--- src/rtl/nibble_unloader.sv ---
// nibble_unloader: takes a 16-bit word on Start and presents it downstream
// as four 4-bit slots (slot 0 first) under a Valid/Ready handshake, then
// pulses Done for one cycle before returning to IDLE.
// Outputs are decoded from the state and holding registers only, so Ready
// never reaches an output combinationally.
module nibble_unloader (
    input  logic        Clock,
    input  logic        Resetn,
    input  logic        Start,
    input  logic [15:0] Data,
    input  logic        Ready,
    output logic [3:0]  Nibble,
    output logic        Valid,
    output logic [3:0]  Select,
    output logic        Busy,
    output logic        Done
);

    typedef enum logic [2:0] {
        IDLE  = 3'd0,
        SEND0 = 3'd1,
        SEND1 = 3'd2,
        SEND2 = 3'd3,
        SEND3 = 3'd4,
        DONE  = 3'd5
    } state_t;

    state_t      state_r;
    logic [15:0] hold_r;

    // State sequencing and word capture; unused encodings fall back to IDLE.
    always_ff @(posedge Clock or negedge Resetn) begin
        if (!Resetn) begin
            state_r <= IDLE;
            hold_r  <= 16'h0000;
        end else begin
            case (state_r)
                IDLE: begin
                    if (Start) begin
                        hold_r  <= Data;
                        state_r <= SEND0;
                    end else begin
                        state_r <= IDLE;
                    end
                end
                SEND0: begin
                    if (Ready) begin
                        state_r <= SEND1;
                    end else begin
                        state_r <= SEND0;
                    end
                end
                SEND1: begin
                    if (Ready) begin
                        state_r <= SEND2;
                    end else begin
                        state_r <= SEND1;
                    end
                end
                SEND2: begin
                    if (Ready) begin
                        state_r <= SEND3;
                    end else begin
                        state_r <= SEND2;
                    end
                end
                SEND3: begin
                    if (Ready) begin
                        state_r <= DONE;
                    end else begin
                        state_r <= SEND3;
                    end
                end
                DONE: begin
                    state_r <= IDLE;
                end
                default: begin
                    state_r <= IDLE;
                end
            endcase
        end
    end

    // Output decode from state and held word; everything idles at zero.
    always_comb begin
        Nibble = 4'b0000;
        Valid  = 1'b0;
        Select = 4'b0000;
        Busy   = 1'b0;
        Done   = 1'b0;
        case (state_r)
            SEND0: begin
                Nibble = hold_r[3:0];
                Select = 4'b0001;
                Valid  = 1'b1;
                Busy   = 1'b1;
            end
            SEND1: begin
                Nibble = hold_r[7:4];
                Select = 4'b0010;
                Valid  = 1'b1;
                Busy   = 1'b1;
            end
            SEND2: begin
                Nibble = hold_r[11:8];
                Select = 4'b0100;
                Valid  = 1'b1;
                Busy   = 1'b1;
            end
            SEND3: begin
                Nibble = hold_r[15:12];
                Select = 4'b1000;
                Valid  = 1'b1;
                Busy   = 1'b1;
            end
            DONE: begin
                Done = 1'b1;
            end
            default: begin
                Nibble = 4'b0000;
                Valid  = 1'b0;
                Select = 4'b0000;
                Busy   = 1'b0;
                Done   = 1'b0;
            end
        endcase
    end

endmodule

--- config.mk ---
export PLATFORM = asap7
export DESIGN_NAME = nibble_unloader
export DESIGN_NICKNAME = d
export VERILOG_FILES = /design/src/rtl/nibble_unloader.sv
export SDC_FILE = /design/constraint.sdc
export NUM_CORES = 1
export LEC_CHECK = 0
export BUFFER_PORTS_ARGS = -buffer_cell BUFx2_ASAP7_75t_R
export CAP_MARGIN = 30
export CORE_ASPECT_RATIO = 0.7
export CORE_MARGIN = 1.5
export CORE_UTILIZATION = 53
export CORNER = TC
export CTS_CLUSTER_SIZE = 30
export DETAILED_ROUTE_END_ITERATION = 8
export PLACE_DENSITY_LB_ADDON = 0.15
export SYNTH_ARGS = -nofsm -noshare
export SYNTH_HDL_FRONTEND = slang
export SYNTH_SLANG_ARGS = --single-unit
--- constraint.sdc ---
# times in ps, capacitances in fF
create_clock -name Clock -period 210 [get_ports Clock]
set_input_delay 0 -clock Clock [delete_from_list [all_inputs] [get_ports Clock]]
set_output_delay 0 -clock Clock [all_outputs]
set_load 5 [all_outputs]
==> results of run 1 <==
[metal layers]
| metal | up-vias | track usage, % | part of all wire [%] |
|---|---|---|---|
| M7 | - | 0 | 0 |
| M6 | 0 | 0 | 0 |
| M5 | 0 | 2.21 | 5.0 |
| M4 | 18 | 1.98 | 8.1 |
| M3 | 83 | 13.3 | 51 |
| M2 | 714 | 13.4 | 35 |
| M1 | 527 | - | - |
[flip-flops by register name (all words and copies together) (netlist names)]
signal	count
hold_r	16
state_r	3
[worst paths after layout]
| path | from | to | slack (ps) | cells after the start |
|---|---|---|---|---|
| max | state_r[0] | Nibble[2] | -45 | 6 |
| min | Data[5] | hold_r[5] | 3 | 4 |
| max reg2reg | state_r[0] | hold_r[4] | -11 | 7 |
| min reg2reg | hold_r[4] | hold_r[4] | 68 | 2 |
| max in group asynchronous | Resetn | hold_r[13] | 177 | 4 |
| min in group asynchronous | Resetn | hold_r[6] | 6 | 4 |
[cells in the final DEF, fill, tap and decap left out]
| cell | instances |
|---|---|
| OA21x2 | 2 |
| AND2x2 | 3 |
| AO22x2 | 4 |
| DFFASRHQNx1 | 19 |
| OAI21x1 | 1 |
| INVx4 | 1 |
| NOR2x2 | 1 |
| INVx1 | 6 |
| NAND2x1 | 2 |
| BUFx3 | 15 |
| OAI22x1 | 3 |
| INVx2 | 1 |
| AND2x6 | 1 |
| BUFx10 | 1 |
| AO221x1 | 1 |
| AND3x1 | 7 |
| OR3x1 | 2 |
| AND4x1 | 1 |
| TIEHIx1 | 19 |
| BUFx2 | 59 |
| AND2x4 | 6 |
| AO21x1 | 12 |
| XNOR2x2 | 1 |
| NOR2x1 | 11 |
| BUFx6f | 12 |
| AO21x2 | 9 |
| NAND2x2 | 3 |
[timing repair]
item,in CTS,in global routing
pin swaps,4,8
endpoints found under the setup margin,26,28
endpoints found under the hold margin,38,0
hold buffers,37,0
cloned,1,0
setup buffers,8,4
gates resized for setup,27,15
[report_power, final]
part | switching (mW) | internal (mW)
logic | 0.289 | 0.336
clock network | 0.0334 | 0.0347
registers | 0.0386 | 0.181
[metrics by stage]
stage	power, mW	std cells
floorplan	0.605	121
global placement	0.679	182
detailed placement	0.684	182
CTS	0.854	232
global route	0.939	235
finish	0.912	235
[worst register-to-register path, delay by kind of cell, from the launching register on]
kind | cells | stage delay [ps]
flip-flops | 1 | 70
AO/OA/AOI/OAI | 1 | 23
buffers and inverters | 3 | 60
AND/OR/NAND/NOR | 3 | 53
[synthesized netlist by cell type, drive strengths merged]
cell type,count
BUF,6
OR3,2
AND2,9
OAI21,1
DFFASRHQN,19
OAI22,3
INV,8
AND4,1
OA21,2
AO22,4
AND3,7
NOR2,12
AO21,21
AO221,1
XNOR2,1
NAND2,5
TIEHI,1
[layout make-up]
type	instances	area share, %
Clock buffer	4	1.73
Inverter	8	1.67
Multi-Input combinational cell	70	30.8
Sequential cell	19	29.4
Tap cell	32	3.81
Tie cell	19	3.39
Timing Repair Buffer	83	29.2
[cells by family (layout without fill, tap and decap cells)]
kind of cell / after synthesis / after routing
other: 1 / 19
DFF: 19 / 19
and+or+nand+nor: 36 / 37
xor gates and xnor gates: 1 / 1
AOI/OAI and AO/OA: 32 / 32
buffers and inverters: 14 / 95
==> flow_metrics.tcl, run 1 <==
set metrics [dict create \
    status "finished, violations left" \
    violations "negative setup slack" \
    synth_compound_area_share_pct 22.7 \
    start_util_pct 55.3 \
    final_area_um2 24.5 \
    drv_slew 0 \
    dieHeight_um 7.49 \
    slew_headroom_pct 74.5 \
    leakagePower_nw 19.3 \
    fmax_mhz 3930 \
    ys_seq_area_share_pct 47.3 \
    yosysTopAreaCellShare_pct 47.3 \
    crit_buf_inv 2 \
    cp_top_family "flip-flops" \
    core_um2 27.5 \
    synthAdderAreaFrac_pct 0 \
    skew_ps 3.89 \
    rsz0062_at_grt "yes" \
    grt_pass1_wl_um 586 \
    clockBufferDepth 2 \
    viasPerCell 5.71 \
    path_clk_slew_ps 33 \
    place_ws_ps -5.69 \
    synthTopCellsByArea "DFFASRHQNx1 47%, AO21x1 6.9%, NOR2x1 6.9%, AO21x2 6.0%, AND2x2 4.0%" \
    arrival_ps 255 \
    max_stage_delay_ps 72 \
    post-route-drc-count 0 \
    wl_m3_um 196 \
    ys_types 23 \
    grt_pass1_vias 1290 \
    ys_seq_elements 19 \
    tns_ps -462 \
    num_vias 1342 \
    synthesis.area_um2 15.2 \
    syn_inst 103 \
    die-area_um2 70.4 \
    clockRootBuffer "BUFx2" \
    hold_slack_ps 3.36 \
    grt_start_max_net_pins 20 \
    timing_worst_setup_path_type "reg2out" \
    synth_area_per_cell_um2 0.148 \
    gr-usage-all-layers_pct 6.39 \
    worst_slack_ps -44.7 \
    placed_cell_area_um2 19.0 \
    path_cells "BUFx3 -> AND2x4 -> AO21x1 -> OAI22x1 -> AO22x2 -> BUFx6f" \
    gp_congestion 0.478 \
    syn_to_final_growth_pct 60.7 \
    htreeDepth 1 \
    required_ps 210 \
    synth_xor_area_share_pct 1.05 \
    synth_comb_area_leader "compound AO/OA/AOI/OAI gates" \
    worstMarginPinSlew_ps 81.7 \
    wl_um 382 \
    fin_crit_sh_pct 121 \
    io_pins 31 \
    rows 16 \
    min_path_type "in2reg" \
    vdd.ir_drop.worst_mv 9.38 \
    m4WireLength_um 31 \
    wire_per_inst_um 1.63 \
    wl_m2_um 134 \
    numPortBuffers 30 \
    drt_iter0_markers 14 \
    tritoncts "done" \
    crit_slowest_cell "DFFASRHQNx1" \
    cp-end-kind "output port" \
    dpl.hpwl_um 229 \
    min_period_ps 255 \
    startpoint_type "flip-flop" \
    multi_input_area_um2 7.54 \
    die_w_um 9.41 \
    clock_sinks 19 \
    antenna_cells 0 \
    fillers 97 \
    clock_latency_ps 46 \
    ff_latch_area_um2 7.20 \
    final_util_pct 88.9 \
    drv_cap 0 \
    path_max_fanout 3 \
    setup_violations 27 \
    numCtsBuffers 3 \
    gr-total-overflow 0 \
    drive_above_1_share_pct 58.6 \
    drt_first_pass_iters 3 \
    nNetsFinal 224 \
    power_density_nw_per_um2 37200 \
    ant_nets 0 \
    synth_warnings 1 \
    finalHoldViolations 0 \
    synth-simple-area-share_pct 21.5 \
    synth.largest_area_cell "DFFASRHQNx1" \
]
(Power assumes the default switching activity.)
==> inputs of run 2 (changes only) <==
--- a/config.mk
+++ b/config.mk
@@ -7,9 +7,11 @@
 export LEC_CHECK = 0
 export BUFFER_PORTS_ARGS = -buffer_cell BUFx2_ASAP7_75t_R
 export CAP_MARGIN = 30
+export CELL_PAD_IN_SITES_DETAIL_PLACEMENT = 1
+export CELL_PAD_IN_SITES_GLOBAL_PLACEMENT = 1
 export CORE_ASPECT_RATIO = 0.7
 export CORE_MARGIN = 1.5
-export CORE_UTILIZATION = 53
+export CORE_UTILIZATION = 42
 export CORNER = TC
 export CTS_CLUSTER_SIZE = 30
 export DETAILED_ROUTE_END_ITERATION = 8
==> run 2 against run 1 <==
  * The run still ends with negative setup slack unresolved
  * Via count is 14% higher
  * Total power is 6.2% higher
  * Combinational power is 10% higher
  * Utilization is 17 points lower
  * Wire length is 53% higher
  * Die area is 16% higher
  * Critical endpoint is now Nibble[1]
  * Largest cell class unchanged
==> flow_metrics.tcl, run 2 (synthesis gave the netlist of run 1 again) <==
set metrics [dict create \
    power_frac_seq_pct 23.4 \
    core_um2 34.9 \
    drv_cap 0 \
    num_vias 1525 \
    vdd.ir_drop.worst_mv 9.56 \
    io_pins 31 \
    power_density_nw_per_um2 38400 \
    top_register "hold_r" \
    finalHoldViolations 0 \
    grtUsagem3_pct 15.2 \
    place_inst 189 \
    numPortBuffers 30 \
    die_w_um 10.2 \
    fin_cells 243 \
    cp-end-kind "output port" \
    gr-usage-m4_pct 2.78 \
    leakagePower_nw 19.9 \
    drt_first_pass_iters 3 \
    ant_nets 0 \
    worstMarginPinSlew_ps 85.5 \
    viasPerCell 6.28 \
    startpoint_type "flip-flop" \
    gp_congestion 0.493 \
    total_power_uw 968 \
    dieHeight_um 8.04 \
    clock_latency_ps 48 \
    antenna_cells 0 \
    sw_frac_of_total_pct 41.5 \
    fmax_mhz 3760 \
    required_ps 210 \
    reg_top3 "hold_r (16), state_r (3)" \
    clockBufferDepth 2 \
    grt_start_max_net_pins 20 \
    gr-total-overflow 0 \
    setup_violations 28 \
    syn_to_final_growth_pct 65.5 \
    combPwrFrac_pct 71.0 \
    largest_reg_flops 16 \
    m2_usage_pct 15.6 \
    rows 18 \
    path_clk_slew_ps 35 \
    drt_iter0_markers 12 \
    grt_pass1_vias 1489 \
    place_ws_ps -10.4 \
    violations "negative setup slack" \
    grt_pass1_wl_um 767 \
    gr-usage-all-layers_pct 7.52 \
    wl_um 585 \
    arrival_ps 266 \
    dpl.hpwl_um 267 \
    min_period_ps 266 \
    fin_crit_sh_pct 127 \
    drive_above_1_share_pct 60.9 \
    tritoncts "done" \
    clockPowerShare_pct 5.6 \
    clockRootBuffer "BUFx2" \
    grt.busiest_layer "M2" \
    htreeDepth 1 \
    path_max_fanout 4 \
    skew_ps 4.98 \
    numCtsBuffers 3 \
    tns_ps -852 \
    status "finished, violations left" \
    slew_headroom_pct 73.3 \
    drv_slew 0 \
    rsz0062_at_grt "yes" \
    final_util_pct 72.2 \
    nNetsFinal 228 \
    final_common_cell "BUFx2" \
    die-area_um2 82.0 \
    wire_per_inst_um 2.41 \
    power.internal_uw 566 \
    final_cell_mix "61 x BUFx2, 19 x DFFASRHQNx1, 19 x TIEHIx1" \
    start_util_pct 43.6 \
    p_switching_uw 402 \
    min_path_type "in2async" \
    timing_worst_setup_path_type "reg2out" \
    post-route-drc-count 0 \
    worst_slack_ps -55.8 \
    clock_sinks 19 \
]
-- run 2: changes by cell type in the layout (fill, tap and decap cells not counted), sizes merged --
cell  previous run  this run
BUF             87        90
AND2            10        11
-- run 2: per-layer routing --
layer  up-vias  routed length (um)  share of wire [%]
M7           -                   0                  0
M2         834                 184                 31
M1         536                   -                  -
M3         131                 311                 53
M5           0                  25                4.3
M4          24                  64                 11
M6           0                   0                  0
-- run 2: cell type report --
class	count	area (um^2)
multi-input cells	71	7.80
fillers	285	9.70
inverters	8	0.379
well taps	36	1.05
flip-flops and latches	19	7.20
repair buffers	86	7.65
tie cells	19	0.831
clock buffers	4	0.292
-- run 2: final timing paths --
check	from	endpoint	slack [ps]	cells past startpoint
max	state_r[0]	Nibble[1]	-56	6
min	Resetn	hold_r[14]	1	4
max reg2reg	state_r[0]	hold_r[9]	-32	7
min reg2reg	hold_r[12]	hold_r[12]	72	2
max in group asynchronous	Resetn	hold_r[7]	180	4
min in group Clock	Data[6]	hold_r[6]	2	4
-- run 2: worst max-delay path, cell delays in order, from the launching register on --
cell         delay, ps
DFFASRHQNx1         79
BUFx3               33
AND2x2              21
AO21x1              25
OAI22x1             14
AO22x2              26
BUFx6f              19
-- run 2: repair_timing --
item	CTS	global route
setup buffers	10	3
hold buffers	37	1
endpoints found under the setup margin	28	29
cloned	2	0
gates resized for setup	29	23
hold endpoints to repair	38	1
pin swaps	7	4
-- run 2: power groups by stage --
stage	combinational, mW	sequential (mW)	clock (mW)
floorplan	0.389	0.216	0
global placement	0.459	0.228	0
detailed placement	0.466	0.228	0
CTS	0.614	0.219	0.0531
global route	0.703	0.228	0.0574
finish	0.688	0.226	0.0542
-- run 2: stage by stage --
stage | hold WS (ps) | instance area, um^2
6_report | 1.41 | 25.2
5_1_grt | 1.57 | 25.2
4_1_cts | 1.23 | 24.4
3_5_place_dp | 14.9 | 19.2
3_3_place_gp | 14.6 | 19.2
2_1_floorplan | -21.2 | 16.0
==> inputs of run 3 (changes only) <==
--- a/config.mk
+++ b/config.mk
@@ -8,10 +8,10 @@
 export BUFFER_PORTS_ARGS = -buffer_cell BUFx2_ASAP7_75t_R
 export CAP_MARGIN = 30
 export CELL_PAD_IN_SITES_DETAIL_PLACEMENT = 1
-export CELL_PAD_IN_SITES_GLOBAL_PLACEMENT = 1
+export CELL_PAD_IN_SITES_GLOBAL_PLACEMENT = 2
 export CORE_ASPECT_RATIO = 0.7
 export CORE_MARGIN = 1.5
-export CORE_UTILIZATION = 42
+export CORE_UTILIZATION = 34
 export CORNER = TC
 export CTS_CLUSTER_SIZE = 30
 export DETAILED_ROUTE_END_ITERATION = 8
==> run 3 against run 2 <==
  * The run still ends with negative setup slack unresolved
  * Largest cell class is now buffers
  * Cell area is 2.4% higher
  * Clock skew fell by 0.093 ps
  * Sequential power barely moved
  * Combinational power hardly changed
  * Utilization fell by 12 points
  * Global-route usage shrank 2.1 points
  * Worst hold slack better by 1.0 ps
  * Critical path type unchanged
  * Clock power is 0.7% lower
  * Critical path depth is the same
  * Die area rose by 15%
==> flow_metrics.tcl, run 3 (synthesis gave the netlist of run 1 again) <==
set metrics [dict create \
    final_cell_mix "62 x BUFx2, 19 x DFFASRHQNx1, 19 x TIEHIx1" \
    m4WireLength_um 41 \
    fillers 330 \
    largest_reg_flops 16 \
    required_ps 210 \
    grt_pass1_vias 1357 \
    skew_ps 4.89 \
    hold_path_depth 4 \
    fin_crit_sh_pct 121 \
    placed_cell_area_um2 19.6 \
    clock_sinks 19 \
    wl_m3_um 191 \
    start_util_pct 35.5 \
    wl_m2_um 159 \
    io_pins 31 \
    path_clk_slew_ps 35 \
    tritoncts "done" \
    leakagePower_nw 20.5 \
    drive_above_1_share_pct 61.6 \
    final_common_cell "BUFx2" \
    numCtsBuffers 3 \
    final_util_pct 60.2 \
    post-route-drc-count 0 \
    htreeDepth 1 \
    drv_slew 0 \
    gp_congestion 0.481 \
    drt_first_pass_iters 2 \
    min_path_type "in2reg" \
    power.internal_uw 588 \
    syn_to_final_growth_pct 69.4 \
    arrival_ps 254 \
    power_density_nw_per_um2 37500 \
    wl_um 413 \
    worstMarginPinSlew_ps 87.7 \
    fmax_mhz 3940 \
    path_max_fanout 3 \
    combPwrFrac_pct 71.2 \
    die-area_um2 94.6 \
    nNetsFinal 232 \
    multi_input_area_um2 7.80 \
    clock_latency_ps 47 \
    cp-end-kind "output port" \
    num_vias 1386 \
    antenna_cells 0 \
    viasPerCell 5.52 \
    top_register "hold_r" \
    startpoint_type "flip-flop" \
    power_frac_seq_pct 23.2 \
    clockPowerShare_pct 5.6 \
    grt_pass1_wl_um 654 \
    total_power_uw 968 \
    p_switching_uw 380 \
    finalHoldViolations 0 \
    status "finished, violations left" \
    grt_start_max_net_pins 20 \
    ff_latch_area_um2 7.20 \
    final_area_um2 25.8 \
    worst_slack_ps -44.0 \
    routed.top_layer "M5" \
    reg_top3 "hold_r (16), state_r (3)" \
    rsz0062_at_grt "yes" \
    wire_per_inst_um 1.65 \
    drv_cap 0 \
    min_period_ps 254 \
    die_w_um 11.0 \
    drt_iter0_markers 17 \
    clockRootBuffer "BUFx2" \
    timing_worst_setup_path_type "reg2out" \
    violations "negative setup slack" \
    setup_violations 27 \
    worst_r2r_path_depth 7 \
    slew_headroom_pct 72.6 \
    rows 20 \
    vdd.ir_drop.worst_mv 11.7 \
    numPortBuffers 30 \
    core_um2 42.9 \
    ant_nets 0 \
    dpl.hpwl_um 267 \
    gr-total-overflow 0 \
    sw_frac_of_total_pct 39.3 \
    dieHeight_um 8.60 \
    gr-usage-all-layers_pct 5.40 \
    clockBufferDepth 2 \
]
-- run 3: worst max-delay path, stage by stage (launching register included) --
cell         delay (ps)
DFFASRHQNx1          75
BUFx3                31
AND2x4               19
AO21x1               23
OAI22x1              14
AO22x2               24
BUFx6f               19
-- run 3: layout make-up --
cell class              count  area share (%)
repair buffers             89            31.1
clock buffers               4            1.13
inverters                   8            1.64
well taps                  40            4.52
tie cells                  19            3.22
multi-input cells          71            30.2
repair inverters            1           0.282
flip-flops and latches     19            27.9
-- run 3: what timing repair did --
action                                  CTS  global route
setup buffers                             9             2
pin swaps                                 4             7
resized for setup                        44            11
hold endpoints to repair                 38             0
endpoints found under the setup margin   24            28
hold buffers                             39             0
cloned                                    3             0
-- run 3: path summary, 6_finish.rpt --
check / from / to / slack, ps
setup / recovery: state_r[0] / Nibble[2] / -44
hold / removal: Data[2] / hold_r[2] / 2
setup reg to reg: state_r[0] / hold_r[10] / -24
hold reg to reg: hold_r[4] / hold_r[4] / 68
max in group asynchronous: Resetn / hold_r[8] / 178
min in group asynchronous: Resetn / hold_r[1] / 3
-- run 3: power by group through the flow --
| stage | clock, mW | combinational (mW) | sequential (mW) |
|---|---|---|---|
| finish | 0.0538 | 0.689 | 0.225 |
| detailed placement | 0 | 0.484 | 0.226 |
| global route | 0.0570 | 0.714 | 0.228 |
| floorplan | 0 | 0.389 | 0.216 |
| CTS | 0.0549 | 0.661 | 0.220 |
| global placement | 0 | 0.480 | 0.226 |
-- run 3: routing by layer --
metal	vias up	GRT usage, %
M7	-	0
M6	0	0
M5	0	2.09
M4	20	2.45
M3	70	10.5
M2	752	11.4
M1	544	-
-- run 3: stage by stage --
step	TNS, ps	std cells	setup slack (ps)	hold slack [ps]
floorplan	0	121	9.58	-21.2
global placement	-19.5	195	-3.19	16.3
detailed placement	-45.4	195	-7.06	15.8
CTS	-534	250	-44.6	1.90
global route	-730	251	-51.1	1.60
finish	-587	251	-44.0	2.45
